==> config.mk <==
export PLATFORM = ihp-sg13g2
export DESIGN_NAME = spi_slave_sequencer
export DESIGN_NICKNAME = d
export VERILOG_FILES = /design/src/rtl/spi_slave_sequencer.sv
export SDC_FILE = /design/constraint.sdc
export NUM_CORES = 1
export LEC_CHECK = 0
export BUFFER_PORTS_ARGS = -buffer_cell sg13g2_buf_2
export CAP_MARGIN = 25
export CORE_MARGIN = 20
export CORE_UTILIZATION = 60
export DETAILED_ROUTE_END_ITERATION = 10
export PLACE_DENSITY = 0.83
export SYNTH_ARGS = -nofsm -noshare
export SYNTH_HDL_FRONTEND = slang
export SYNTH_SLANG_ARGS = --single-unit
==> constraint.sdc <==
create_clock -name clk -period 22.3 [get_ports clk]
set_input_delay 6.69 -clock clk [delete_from_list [all_inputs] [get_ports clk]]
set_output_delay 6.69 -clock clk [all_outputs]
set_load 0.01 [all_outputs]
==> src/rtl/spi_slave_sequencer.sv <==
// rtl/spi_slave_sequencer.sv - double-buffered word sequencer between system words and an SPI slave byte driver
//
// Ports:
//   clk, rst          system clock, asynchronous active-high reset
//   signal_cycle      computational-cycle boundary, requests a bank swap
//   signal_wr,data_in push a system word into the next tx staging slot
//   signal_oe         pop the next rx staging word onto data_out
//   data_out          registered received word
//   flag_start/stop   one-cycle frame start / end pulses
//   cs                SPI chip select (active-low, asynchronous)
//   spi_ready         byte-exchanged pulse from the SPI driver
//   spi_rx_byte       byte received, valid with spi_ready
//   spi_tx_byte       byte the driver shifts out next
module spi_slave_sequencer #(
    parameter int DATA_WIDTH     = 32,
    parameter int SPI_DATA_WIDTH = 8,
    parameter int WORDS          = 2
) (
    input  logic                      clk,
    input  logic                      rst,
    input  logic                      signal_cycle,
    input  logic                      signal_wr,
    input  logic [DATA_WIDTH-1:0]     data_in,
    input  logic                      signal_oe,
    output logic [DATA_WIDTH-1:0]     data_out,
    output logic                      flag_start,
    output logic                      flag_stop,
    input  logic                      cs,
    input  logic                      spi_ready,
    input  logic [SPI_DATA_WIDTH-1:0] spi_rx_byte,
    output logic [SPI_DATA_WIDTH-1:0] spi_tx_byte
);

    localparam int BPW = DATA_WIDTH / SPI_DATA_WIDTH;
    localparam int FL  = WORDS * BPW;
    localparam int BCW = $clog2(FL + 1);
    localparam int WIW = $clog2(WORDS + 1);

    localparam logic [0:0] IDLE   = 1'b0;
    localparam logic [0:0] ACTIVE = 1'b1;

    logic [0:0]            state;
    logic                  cs_meta;
    logic                  cs_s;
    logic [1:0]            sync_vld;
    logic                  armed;
    logic [BCW-1:0]        bc;
    logic [BCW-1:0]        bc_inc;
    logic [WIW-1:0]        wi;
    logic [WIW-1:0]        ri;
    logic                  swap_pending;

    logic [DATA_WIDTH-1:0] tx_stage      [WORDS];
    logic [DATA_WIDTH-1:0] tx_active     [WORDS];
    logic [DATA_WIDTH-1:0] rx_active     [WORDS];
    logic [DATA_WIDTH-1:0] rx_stage      [WORDS];
    logic [DATA_WIDTH-1:0] tx_stage_nxt  [WORDS];
    logic [DATA_WIDTH-1:0] rx_active_nxt [WORDS];

    logic                  start_frame;
    logic                  end_frame;
    logic                  byte_take;
    logic                  do_swap;
    logic [SPI_DATA_WIDTH-1:0] tx_first;
    logic [SPI_DATA_WIDTH-1:0] tx_next;
    logic [DATA_WIDTH-1:0] rd_word;

    // Byte idx lives in word idx/BPW, MSB byte first within the word.
    function automatic logic [SPI_DATA_WIDTH-1:0] tx_byte_at(input logic [BCW-1:0] idx);
        logic [SPI_DATA_WIDTH-1:0] r;
        r = '0;
        for (int w = 0; w < WORDS; w++) begin
            for (int b = 0; b < BPW; b++) begin
                if (idx == BCW'(w * BPW + BPW - 1 - b)) begin
                    r = tx_active[w][b*SPI_DATA_WIDTH +: SPI_DATA_WIDTH];
                end
            end
        end
        return r;
    endfunction

    always_comb begin
        // armed is only set once a genuine (post-reset) high cs_s has been seen,
        // so a cs held low through reset cannot fake a falling edge.
        start_frame = (state == IDLE) && armed && !cs_s;
        end_frame   = (state == ACTIVE) && cs_s;
        byte_take   = (state == ACTIVE) && spi_ready && (bc < BCW'(FL));
        // A cycle request landing on the start cycle is deferred to frame end
        // so the frame never mixes old and new tx_active contents.
        do_swap     = ((state == IDLE) && signal_cycle && !start_frame) ||
                      (end_frame && (swap_pending || signal_cycle));
        bc_inc      = bc + BCW'(1);
        tx_first    = tx_byte_at('0);
        tx_next     = tx_byte_at(bc_inc);

        tx_stage_nxt = tx_stage;
        if (signal_wr) begin
            for (int i = 0; i < WORDS; i++) begin
                if (wi == WIW'(i)) tx_stage_nxt[i] = data_in;
            end
        end

        rx_active_nxt = rx_active;
        if (byte_take) begin
            for (int w = 0; w < WORDS; w++) begin
                for (int b = 0; b < BPW; b++) begin
                    if (bc == BCW'(w * BPW + BPW - 1 - b)) begin
                        rx_active_nxt[w][b*SPI_DATA_WIDTH +: SPI_DATA_WIDTH] = spi_rx_byte;
                    end
                end
            end
        end

        rd_word = '0;
        for (int i = 0; i < WORDS; i++) begin
            if (ri == WIW'(i)) rd_word = rx_stage[i];
        end
    end

    always_ff @(posedge clk or posedge rst) begin
        if (rst) begin
            state        <= IDLE;
            cs_meta      <= 1'b1;
            cs_s         <= 1'b1;
            sync_vld     <= '0;
            armed        <= 1'b0;
            bc           <= '0;
            wi           <= '0;
            ri           <= '0;
            swap_pending <= 1'b0;
            data_out     <= '0;
            flag_start   <= 1'b0;
            flag_stop    <= 1'b0;
            spi_tx_byte  <= '0;
            for (int i = 0; i < WORDS; i++) begin
                tx_stage[i]  <= '0;
                tx_active[i] <= '0;
                rx_active[i] <= '0;
                rx_stage[i]  <= '0;
            end
        end else begin
            cs_meta  <= cs;
            cs_s     <= cs_meta;
            sync_vld <= {sync_vld[0], 1'b1};

            if (start_frame)               armed <= 1'b0;
            else if (sync_vld[1] && cs_s)  armed <= 1'b1;

            flag_start <= start_frame;
            flag_stop  <= end_frame;

            if (start_frame)    state <= ACTIVE;
            else if (end_frame) state <= IDLE;

            if (start_frame)    bc <= '0;
            else if (byte_take) bc <= bc_inc;

            if (start_frame)                           spi_tx_byte <= tx_first;
            else if (byte_take)                        spi_tx_byte <= tx_next;
            else if ((state == ACTIVE) && spi_ready)   spi_tx_byte <= '0;

            if (do_swap)
                swap_pending <= 1'b0;
            else if (signal_cycle && ((state == ACTIVE) || start_frame))
                swap_pending <= 1'b1;

            tx_stage  <= tx_stage_nxt;
            rx_active <= rx_active_nxt;
            if (do_swap) begin
                tx_active <= tx_stage_nxt;
                rx_stage  <= rx_active_nxt;
            end

            if (do_swap)                                  wi <= '0;
            else if (signal_wr && (wi != WIW'(WORDS)))    wi <= wi + WIW'(1);

            if (signal_oe) data_out <= rd_word;
            if (do_swap)                                  ri <= '0;
            else if (signal_oe && (ri != WIW'(WORDS)))    ri <= ri + WIW'(1);
        end
    end

endmodule
After elaboration in Yosys (flattened, before gate mapping)
Cells that the tools add are included.
Operators by class
  add/sub/neg operators: 3
  order comparisons: 1
  equal/unequal tests: 18
  muxes and demuxes: 37
  bitwise logic cells: 1
  reduce and logical (&&, ||, !) cells: 28
Operators by type and width (count)
  2-to-1 mux 8 bit: 19
  2-to-1 mux 32 bit: 4
  2-to-1 mux 64 bit: 2
  equality test 4 x 3 -> 1 bit (second input constant): 8
  equality test 4 x 2 -> 1 bit (second input constant): 4
  logical AND 1 bit: 12
  nonzero test 2 bit: 6
  equality test 4 x 1 -> 1 bit (second input constant): 2
  zero test 4 bit: 2
  2-to-1 mux 2 bit: 4
  2-to-1 mux 4 bit: 2
  2-to-1 mux 1 bit: 6
  adder 2 x 1 -> 2 bit (second input constant): 2
  adder 4 x 1 -> 4 bit (second input constant): 1
  equality test 2 x 1 -> 1 bit (second input constant): 2
  zero test 2 bit: 2
  < comparator 4 bit (second input constant): 1
  != test 2 bit (second input constant): 2
  logical OR 1 bit: 3
  nonzero test 3 bit: 1
  zero test 1 bit: 2
  NOT 1 bit: 1
Word-level totals
  bits in registers: 313
  output and inout bits: 42
  logic and storage cells: 109

Logic depth before layout (Yosys ltp)
Gate-level depths: netlist of run 1.
  word-level depth: 12
  mapped depth: 8

Worst setup path before layout of run 1
OpenSTA, ideal clock, no wires.
  path kind: input port to flip-flop
  start point: input spi_ready
  end point: register rx_stage[10] in the netlist's numbering
  setup time: 122 ps
  arrival time: 7399 ps
  data required time: 22178 ps
  path slack: 14779 ps
  cell stages on the path: 5
  path buffers: 1
  cells stage by stage: nand4_1 nor3_1 buf_4 mux2_2 mux2_1
RTL lines
  start: declaration: line 29  | input logic spi_ready,
  end signal: assignment: line 171  | rx_stage <= rx_active_nxt;
  end: declaration: line 56  | logic [DATA_WIDTH-1:0] rx_stage [WORDS];

==> PnR_summary.wiki, run 1 <==
{| class="wikitable"
! Metric !! Value
|-
| Outcome || complete, no violations
|-
| NumNets Final || 1136
|-
| Sequential share of the synthesized area || 0.653
|-
| Top cell family by delay on the critical path || buffers and inverters
|-
| Final period demand of the worst path || 8.44 ns
|-
| Via count || 7263
|-
| Sequential power share || 0.599
|-
| Endpoint kind of the worst setup timing path || register
|-
| Hold wc startpoint || sync_vld[0]$_DFF_PP0_
|-
| Metal4 WL || 531 um
|-
| Global-route wire length before repair || 56700 um
|-
| Period Utilization, post-route || 0.378
|-
| Worst reg2reg startpoint || wi[0]$_DFFE_PP0P_
|-
| Pins over their slew limit || 0
|-
| TritonCTS clock tree || built
|-
| Net switching component of the power || 0.333 mW
|-
| Post-synth net total || 952
|-
| Setup bufs post-CTS || 0
|-
| Required time reported for the critical path endpoint || 22.48 ns
|-
| Worst skew pair latency || 0.30 ns
|-
| Total die area || 56600 um^2
|-
| First-iteration detailed-routing DRC count || 348
|-
| GRT overflow || 0
|-
| Final weighted congestion of routability-driven global placement || 0.520
|-
| Wire length on Metal2 || 20200 um
|-
| Switching share of total power || 0.183
|-
| Antenna-violating nets left || 0
|-
| Vertical die dimension || 238 um
|-
| Kind of launch point of the worst setup path || primary input
|-
| Leak || 954 nW
|-
| Total Neg Setup Slack || 0 ns
|-
| Number of buffers inserted by hold repair at cts || 0
|-
| CP most frequent cell || sg13g2_buf_1
|-
| Total Power || 1.82 mW
|-
| Yosys warnings || 1
|-
| Starting utilization of the core area || 0.617
|-
| Count of standard-cell rows || 51
|-
| Delay of the slowest cell on the worst path || 0.34 ns
|-
| Number of instances resized during post-cts repair || 0
|-
| Mapped Area || 23500 um^2
|-
| Final WL || 36300 um
|-
| Yosys top cell by area || sg13g2_dfrbpq_1
|-
| Max IR drop VDD || 709 uV
|-
| Pins over their fanout limit || 0
|-
| Metal4 Resource Use GR || 0
|-
| Syn avg cell area || 25.9 um^2
|-
| Achievable frequency || 0.119 GHz
|-
| Gate Count Post-Synth || 905
|-
| Hold slack final || 0.191 ns
|-
| Inserted Clock Buffers || 49
|-
| Arrival time at the worst endpoint || 8.62 ns
|-
| Initial antenna violation count || 0
|-
| Detailed-placement wirelength estimate || 26700 um
|-
| Global routing Metal2 resource utilization || 0.217
|-
| Portion of total power attributed to the clock network || 0.247
|-
| Number of global-route vias before repair || 7866
|-
| Clock transition at the registers of the reported paths || 0.03 ns
|-
| Final hold violation count || 0
|-
| Largest buffer count on any clock path || 3
|-
| Flip-flop and latch count after synthesis || 313
|-
| PwrDens || 68.9 nW/um^2
|-
| Die outline width || 238 um
|-
| Setup violations, final || 0
|-
| H-tree level count || 3
|-
| Worst-path fanout max || 8
|-
| Leading post-synthesis cells by cell area || sg13g2_dfrbpq_1, sg13g2_mux2_1, sg13g2_o21ai_1, sg13g2_a21oi_1, sg13g2_buf_8
|-
| IO Count || 89
|-
| Logic gate share of total power || 0.154
|-
| Total routing resource utilization after global routing || 0.0847
|-
| Count of TritonRoute iterations in the first routing pass || 4
|-
| First element of the critical path || signal_wr
|-
| Amount of wire on Metal3 after detailed routing || 15600 um
|-
| ANT cells || 0
|-
| Num tapcells || 0
|-
| Busiest grt layer || Metal2
|-
| Cell-by-cell listing of the critical path || buf_2 -> inv_1 -> nor3_1 -> buf_1 -> buf_1 -> buf_1 -> buf_1 -> mux2_1 -> mux2_1
|-
| Critical path's slowest cell || sg13g2_nor3_1
|-
| Worst hold-check path type || reg2reg
|-
| Tightest Pin Transition || 0.848 ns
|-
| # Max-Cap Violations || 0
|-
| Wire length per cell || 33.4 um
|-
| Metal3 Usage GRT || 0.131
|-
| Setup repair after global routing missed its margin || false
|-
| Library cells used by synthesis || 30
|-
| Pin count of the biggest net entering global routing || 9
|-
| Mean number of vias per cell || 6.67
|-
| Drt drc || 0
|-
| Area added between synthesis and finish || 12.3%
|-
| Worst relative slew slack || 0.662
|-
| Buf/Inv on CP || 6
|-
| Number of sinks on the clock net || 313
|-
| Placeable core region || 38000 um^2
|-
| Ratio of cells with drive above 1 in the final layout || 0.149
|-
| Clock Skew || 0.00565 ns
|-
| CTS Root Buffer Type || sg13g2_buf_8
|-
| IO buf count || 88
|-
| Setup CP Type || in2reg
|-
| Pint || 1.48 mW
|-
| Synth top area share || 0.653
|}
-- cells in the mapped netlist --
master / n
sg13g2_buf_1: 31
sg13g2_a22oi_1: 16
sg13g2_and3_1: 2
sg13g2_nor2b_1: 37
sg13g2_nand3_1: 7
sg13g2_mux4_1: 2
sg13g2_and2_1: 4
sg13g2_dfrbpq_1: 313
sg13g2_nand3b_1: 3
sg13g2_buf_2: 15
sg13g2_a21oi_1: 42
sg13g2_nand2_1: 6
sg13g2_tiehi: 1
sg13g2_nand2b_2: 1
sg13g2_mux2_2: 16
sg13g2_o21ai_1: 48
sg13g2_nor2_1: 17
sg13g2_nor3_1: 6
sg13g2_inv_1: 12
sg13g2_xnor2_1: 2
sg13g2_xor2_1: 1
sg13g2_inv_8: 1
sg13g2_nor2b_2: 4
sg13g2_buf_8: 15
sg13g2_nand4_1: 2
sg13g2_a221oi_1: 5
sg13g2_buf_4: 5
sg13g2_nor2_2: 2
sg13g2_nand2b_1: 34
sg13g2_mux2_1: 255
-- power groups by stage --
stage | combinational (mW) | sequential (mW) | clock [mW]
floorplan | 0.207 | 1.09 | 0
global placement | 0.270 | 1.09 | 0
detailed placement | 0.277 | 1.10 | 0
CTS | 0.281 | 1.09 | 0.451
global route | 0.307 | 1.10 | 0.470
finish | 0.279 | 1.09 | 0.449
-- layout by cell type, fill, tap and decap left out --
master / Yosys / layout
sg13g2_nand3_1: 7 / 7
sg13g2_nor2b_1: 37 / 37
sg13g2_inv_8: 1 / 1
sg13g2_buf_8: 15 / 9
sg13g2_a221oi_1: 5 / 5
sg13g2_nand3b_1: 3 / 3
sg13g2_o21ai_1: 48 / 48
sg13g2_a22oi_1: 16 / 16
sg13g2_nand2_1: 6 / 6
sg13g2_nor3_1: 6 / 6
sg13g2_xor2_1: 1 / 1
sg13g2_nand2b_1: 34 / 34
sg13g2_buf_1: 31 / 111
sg13g2_and2_1: 4 / 4
sg13g2_mux2_1: 255 / 255
sg13g2_nand4_1: 2 / 2
sg13g2_buf_16: 0 / 41
sg13g2_inv_1: 12 / 13
sg13g2_buf_2: 15 / 88
sg13g2_nor2_1: 17 / 17
sg13g2_mux4_1: 2 / 2
sg13g2_xnor2_1: 2 / 2
sg13g2_nor2b_2: 4 / 4
sg13g2_and3_1: 2 / 2
sg13g2_mux2_2: 16 / 16
sg13g2_nand2b_2: 1 / 1
sg13g2_a21oi_1: 42 / 42
sg13g2_dfrbpq_1: 313 / 313
sg13g2_tiehi: 1 / 1
sg13g2_nor2_2: 2 / 2
-- flip-flops by register name, indices dropped and copies added (netlist names) --
| name | flops |
|---|---|
| data_out | 32 |
| rx_active | 64 |
| armed | 1 |
| sync_vld | 2 |
| bc | 4 |
| swap_pending | 1 |
| cs_s | 1 |
| tx_stage | 64 |
| tx_active | 64 |
| cs_meta | 1 |
| wi | 2 |
| ri | 2 |
| spi_tx_byte | 8 |
| state | 1 |
| rx_stage | 64 |
| flag_start | 1 |
| flag_stop | 1 |
-- layer usage --
| metal | share of wire | up-vias |
|---|---|---|
| Metal1 | - | 3805 |
| Metal2 | 0.56 | 3380 |
| Metal3 | 0.43 | 78 |
| Metal4 | 0.015 | 0 |
| Metal5 | 0 | - |
-- final timing paths --
check,to,slack [ns],cells after the start
worst min register to register,sync_vld[1]$_DFF_PP0_,0.19,0
max in group asynchronous,rx_stage[24]$_DFFE_PP0P_,14.29,8
worst max register to register,tx_active[52]$_DFFE_PP0P_,20.14,7
worst min-delay path,sync_vld[1]$_DFF_PP0_,0.19,0
worst max-delay path,tx_active[52]$_DFFE_PP0P_,13.86,9
min in group asynchronous,tx_stage[29]$_DFF_PP0_,6.65,2
-- cells by family (layout without fill, tap and decap cells) --
| group | after synthesis | in the layout | share of synthesized area |
|---|---|---|---|
| simple gates | 125 | 125 | 0.0485 |
| xor+xnor | 3 | 3 | 0.00185 |
| other cells | 1 | 1 | 0.000309 |
| flops | 313 | 313 | 0.653 |
| mux | 273 | 273 | 0.214 |
| buf+inv | 79 | 263 | 0.0371 |
| compound gates | 111 | 111 | 0.0453 |
-- cell type report --
class	count	area, um^2
sequential	313	15300
clock buffer	50	2070
fill	1500	11700
multi-input combinational	512	7270
tie	1	7.26
timing repair buffer	199	1600
inverter	13	83.5
clock inverter	1	5.44
-- worst register-to-register path, stage by stage, from the launching register on --
cell             delay, ns
sg13g2_dfrbpq_1       0.19
sg13g2_nor3_1         0.36
sg13g2_buf_1          0.28
sg13g2_buf_1          0.26
sg13g2_buf_1          0.29
sg13g2_buf_1          0.29
sg13g2_mux2_1         0.24
sg13g2_mux2_1         0.13
-- metrics by stage --
stage	utilization	cells	instance area (um^2)	worst slack [ns]
detailed placement	0.639	1038	24300	13.58
global route	0.693	1089	26400	13.75
global placement	0.639	1038	24300	13.61
floorplan	-	905	23500	10.13
finish	0.693	1089	26400	13.86
CTS	0.693	1089	26400	13.89
Note: power is estimated with default switching activity, not from simulation.
==> run 2: changes to the inputs <==
- CORE_UTILIZATION: 60 -> 59
- PLACE_DENSITY: 0.83 -> 0.82
- clock period: 22.3 -> 8.4 ns (I/O delays scaled with it)
==> run 2 against run 1 <==
Net effect: register-to-register slack got worse by 14 ns; hold slack about the same; total power increased to 2.7 times the previous value; global-route usage about the same; sequential share of layout area about the same; combinational power increased to 2.6 times the previous value.
==> PnR_summary.wiki, run 2 (synthesis results as in run 1) <==
{| class="wikitable"
! Metric !! Value
|-
| Post-route non-filler standard cell count || 1088 (was 1089)
|-
| Hold Crit Depth || 0 (unchanged)
|-
| Vertical die dimension || 239 um (was 238 um)
|-
| CTS Root Buffer Type || sg13g2_buf_8 (unchanged)
|-
| Initial antenna violation count || 0 (unchanged)
|-
| Required time reported for the critical path endpoint || 8.58 ns (was 22.48 ns)
|-
| Reg2Reg Depth || 10 (was 7)
|-
| Final hold violation count || 0 (unchanged)
|-
| Inserted Clock Buffers || 49 (unchanged)
|-
| GRT overflow || 0 (unchanged)
|-
| Core occupancy in the finished layout || 0.673 (was 0.693)
|-
| First-iteration detailed-routing DRC count || 328 (was 348)
|-
| Sequential power share || 0.600 (was 0.599)
|-
| Pint || 3.94 mW (was 1.48 mW)
|-
| Arrival time at the worst endpoint || 4.44 ns (was 8.62 ns)
|-
| Worst skew pair latency || 0.30 ns (about the same)
|-
| Worst reg2reg startpoint || state$_DFFE_PP0P_ (was wi[0]$_DFFE_PP0P_)
|-
| Kind of launch point of the worst setup path || primary input (unchanged)
|-
| Total routing resource utilization after global routing || 0.0847 (about the same)
|-
| Wire length per cell || 33.8 um (was 33.4 um)
|-
| Worst relative slew slack || 0.604 (was 0.662)
|-
| # Max-Cap Violations || 0 (unchanged)
|-
| Count of TritonRoute iterations in the first routing pass || 4 (unchanged)
|-
| First element of the critical path || signal_cycle (was signal_wr)
|-
| Clock Skew || 0.00661 ns (was 0.00565 ns)
|-
| Ratio of cells with drive above 1 in the final layout || 0.149 (about the same)
|-
| Drt drc || 0 (unchanged)
|-
| Setup CP Type || in2reg (unchanged)
|-
| Portion of total power attributed to the clock network || 0.247 (about the same)
|-
| IO Count || 89 (unchanged)
|-
| Starting utilization of the core area || 0.600 (was 0.617)
|-
| Switching share of total power || 0.182 (was 0.183)
|-
| Placeable core region || 39200 um^2 (was 38000 um^2)
|-
| TritonCTS clock tree || built (unchanged)
|-
| Endpoint kind of the worst setup timing path || register (unchanged)
|-
| Detailed-placement wirelength estimate || 26900 um (was 26700 um)
|-
| NumNets Final || 1135 (was 1136)
|-
| Logic gate share of total power || 0.153 (was 0.154)
|-
| Worst hold-check path type || reg2reg (unchanged)
|-
| Tightest Pin Transition || 0.992 ns (was 0.848 ns)
|-
| Final weighted congestion of routability-driven global placement || 0.502 (was 0.520)
|-
| Global-route wire length before repair || 57500 um (was 56700 um)
|-
| Total Neg Setup Slack || 0 ns (unchanged)
|-
| Most common library cell in the layout ignoring fill and taps || sg13g2_dfrbpq_1 (unchanged)
|-
| Count of standard-cell rows || 52 (was 51)
|-
| Num tapcells || 0 (unchanged)
|-
| H-tree level count || 3 (unchanged)
|-
| Final WL || 36800 um (was 36300 um)
|-
| Number of sinks on the clock net || 313 (unchanged)
|-
| Die outline width || 239 um (was 238 um)
|-
| Number of global-route vias before repair || 8083 (was 7866)
|-
| PwrDens || 183 nW/um^2 (was 68.9 nW/um^2)
|-
| Instance area after placement || 24300 um^2 (about the same)
|-
| Multi-input gate area || 7270 um^2 (unchanged)
|-
| Commonest cells after routing, fill and taps aside || sg13g2_dfrbpq_1, sg13g2_mux2_1, sg13g2_buf_1 (unchanged)
|-
| Summed area of non-filler cells in the final layout || 26400 um^2 (about the same)
|-
| Number of instances resized during post-cts repair || 0 (unchanged)
|-
| Layout fillers || 1628 (was 1500)
|-
| Clock transition at the registers of the reported paths || 0.02 ns (was 0.03 ns)
|-
| Setup repair after global routing missed its margin || false (unchanged)
|-
| Mean number of vias per cell || 6.73 (was 6.67)
|-
| Leak || 1020 nW (was 954 nW)
|-
| Via count || 7317 (was 7263)
|-
| ANT cells || 0 (unchanged)
|-
| IO buf count || 88 (unchanged)
|-
| Total die area || 57400 um^2 (was 56600 um^2)
|-
| Cell count after placement || 1037 (was 1038)
|-
| Achievable frequency || 0.235 GHz
|-
| Hold wc startpoint || sync_vld[0]$_DFF_PP0_ (unchanged)
|-
| Setup violations, final || 0 (unchanged)
|-
| Setup bufs post-CTS || 0 (unchanged)
|-
| Area added between synthesis and finish || 12.3% (about the same)
|-
| Antenna-violating nets left || 0 (unchanged)
|-
| Max IR drop VDD || 2330 uV (was 709 uV)
|-
| Pins over their slew limit || 0 (unchanged)
|-
| Period Utilization, post-route || 0.507
|-
| Largest buffer count on any clock path || 3 (unchanged)
|-
| Worst-path fanout max || 8 (unchanged)
|-
| Number of buffers inserted by hold repair at cts || 0 (unchanged)
|-
| Final period demand of the worst path || 4.26 ns
|-
| Pins over their fanout limit || 0 (unchanged)
|-
| Pin count of the biggest net entering global routing || 9 (unchanged)
|-
| Outcome || complete, no violations (unchanged)
|-
| Total area of sequential cells || 15300 um^2 (unchanged)
|-
| Net switching component of the power || 0.879 mW (was 0.333 mW)
|}
==> run 2: cell count changes in the layout (fill, tap and decap cells not counted) <==
| cell | previous run | this run |
|---|---|---|
| sg13g2_buf_1 | 111 | 110 |
==> run 2: area by class of cell <==
class                           count  area share
Clock buffer                       50      0.0786
Clock inverter                      1    0.000206
Inverter                           13     0.00317
Multi-Input combinational cell    512       0.276
Sequential cell                   313       0.582
Tie cell                            1    0.000275
Timing Repair Buffer              198      0.0606
==> run 2: power by group through the flow <==
stage	logic (mW)	clock network (mW)	registers [mW]
floorplan	0.550	0	2.90
global placement	0.716	0	2.90
detailed placement	0.731	0	2.91
CTS	0.743	1.20	2.90
global route	0.812	1.25	2.93
finish	0.737	1.19	2.89
==> run 2: final timing paths <==
path / endpoint / slack [ns]
setup / recovery: rx_stage[59]$_DFFE_PP0P_ / 4.14
hold / removal: sync_vld[1]$_DFF_PP0_ / 0.19
setup reg to reg: rx_stage[59]$_DFFE_PP0P_ / 6.13
hold reg to reg: sync_vld[1]$_DFF_PP0_ / 0.19
max in group asynchronous: tx_stage[50]$_DFF_PP0_ / 4.61
min in group asynchronous: rx_active[32]$_DFF_PP0_ / 2.56
==> run 2: worst max-delay path: stages <==
cell	delay [ns]
sg13g2_buf_2	0.06
sg13g2_inv_1	0.03
sg13g2_o21ai_1	0.27
sg13g2_buf_1	0.22
sg13g2_buf_1	0.22
sg13g2_buf_1	0.24
sg13g2_buf_1	0.22
sg13g2_buf_1	0.22
sg13g2_buf_1	0.24
sg13g2_mux2_1	0.20
==> run 2: layer usage <==
layer	up-vias	share of wire	routed length (um)	GRT usage
Metal2	3426	0.54	20000	0.211
Metal5	-	0	0	0
Metal1	3808	-	-	-
Metal4	0	0.018	661	0.00113
Metal3	83	0.44	16100	0.135
==> run 2: through the flow <==
stage / setup slack, ns / hold slack (ns) / power, mW
after detailed placement: 3.82 / 0.184 / 3.64
after global placement: 3.90 / 0.185 / 3.61
after CTS: 4.16 / 0.191 / 4.84
after floorplan: 0.396 / 0.184 / 3.45
after global routing: 3.98 / 0.199 / 4.99
final: 4.14 / 0.192 / 4.82
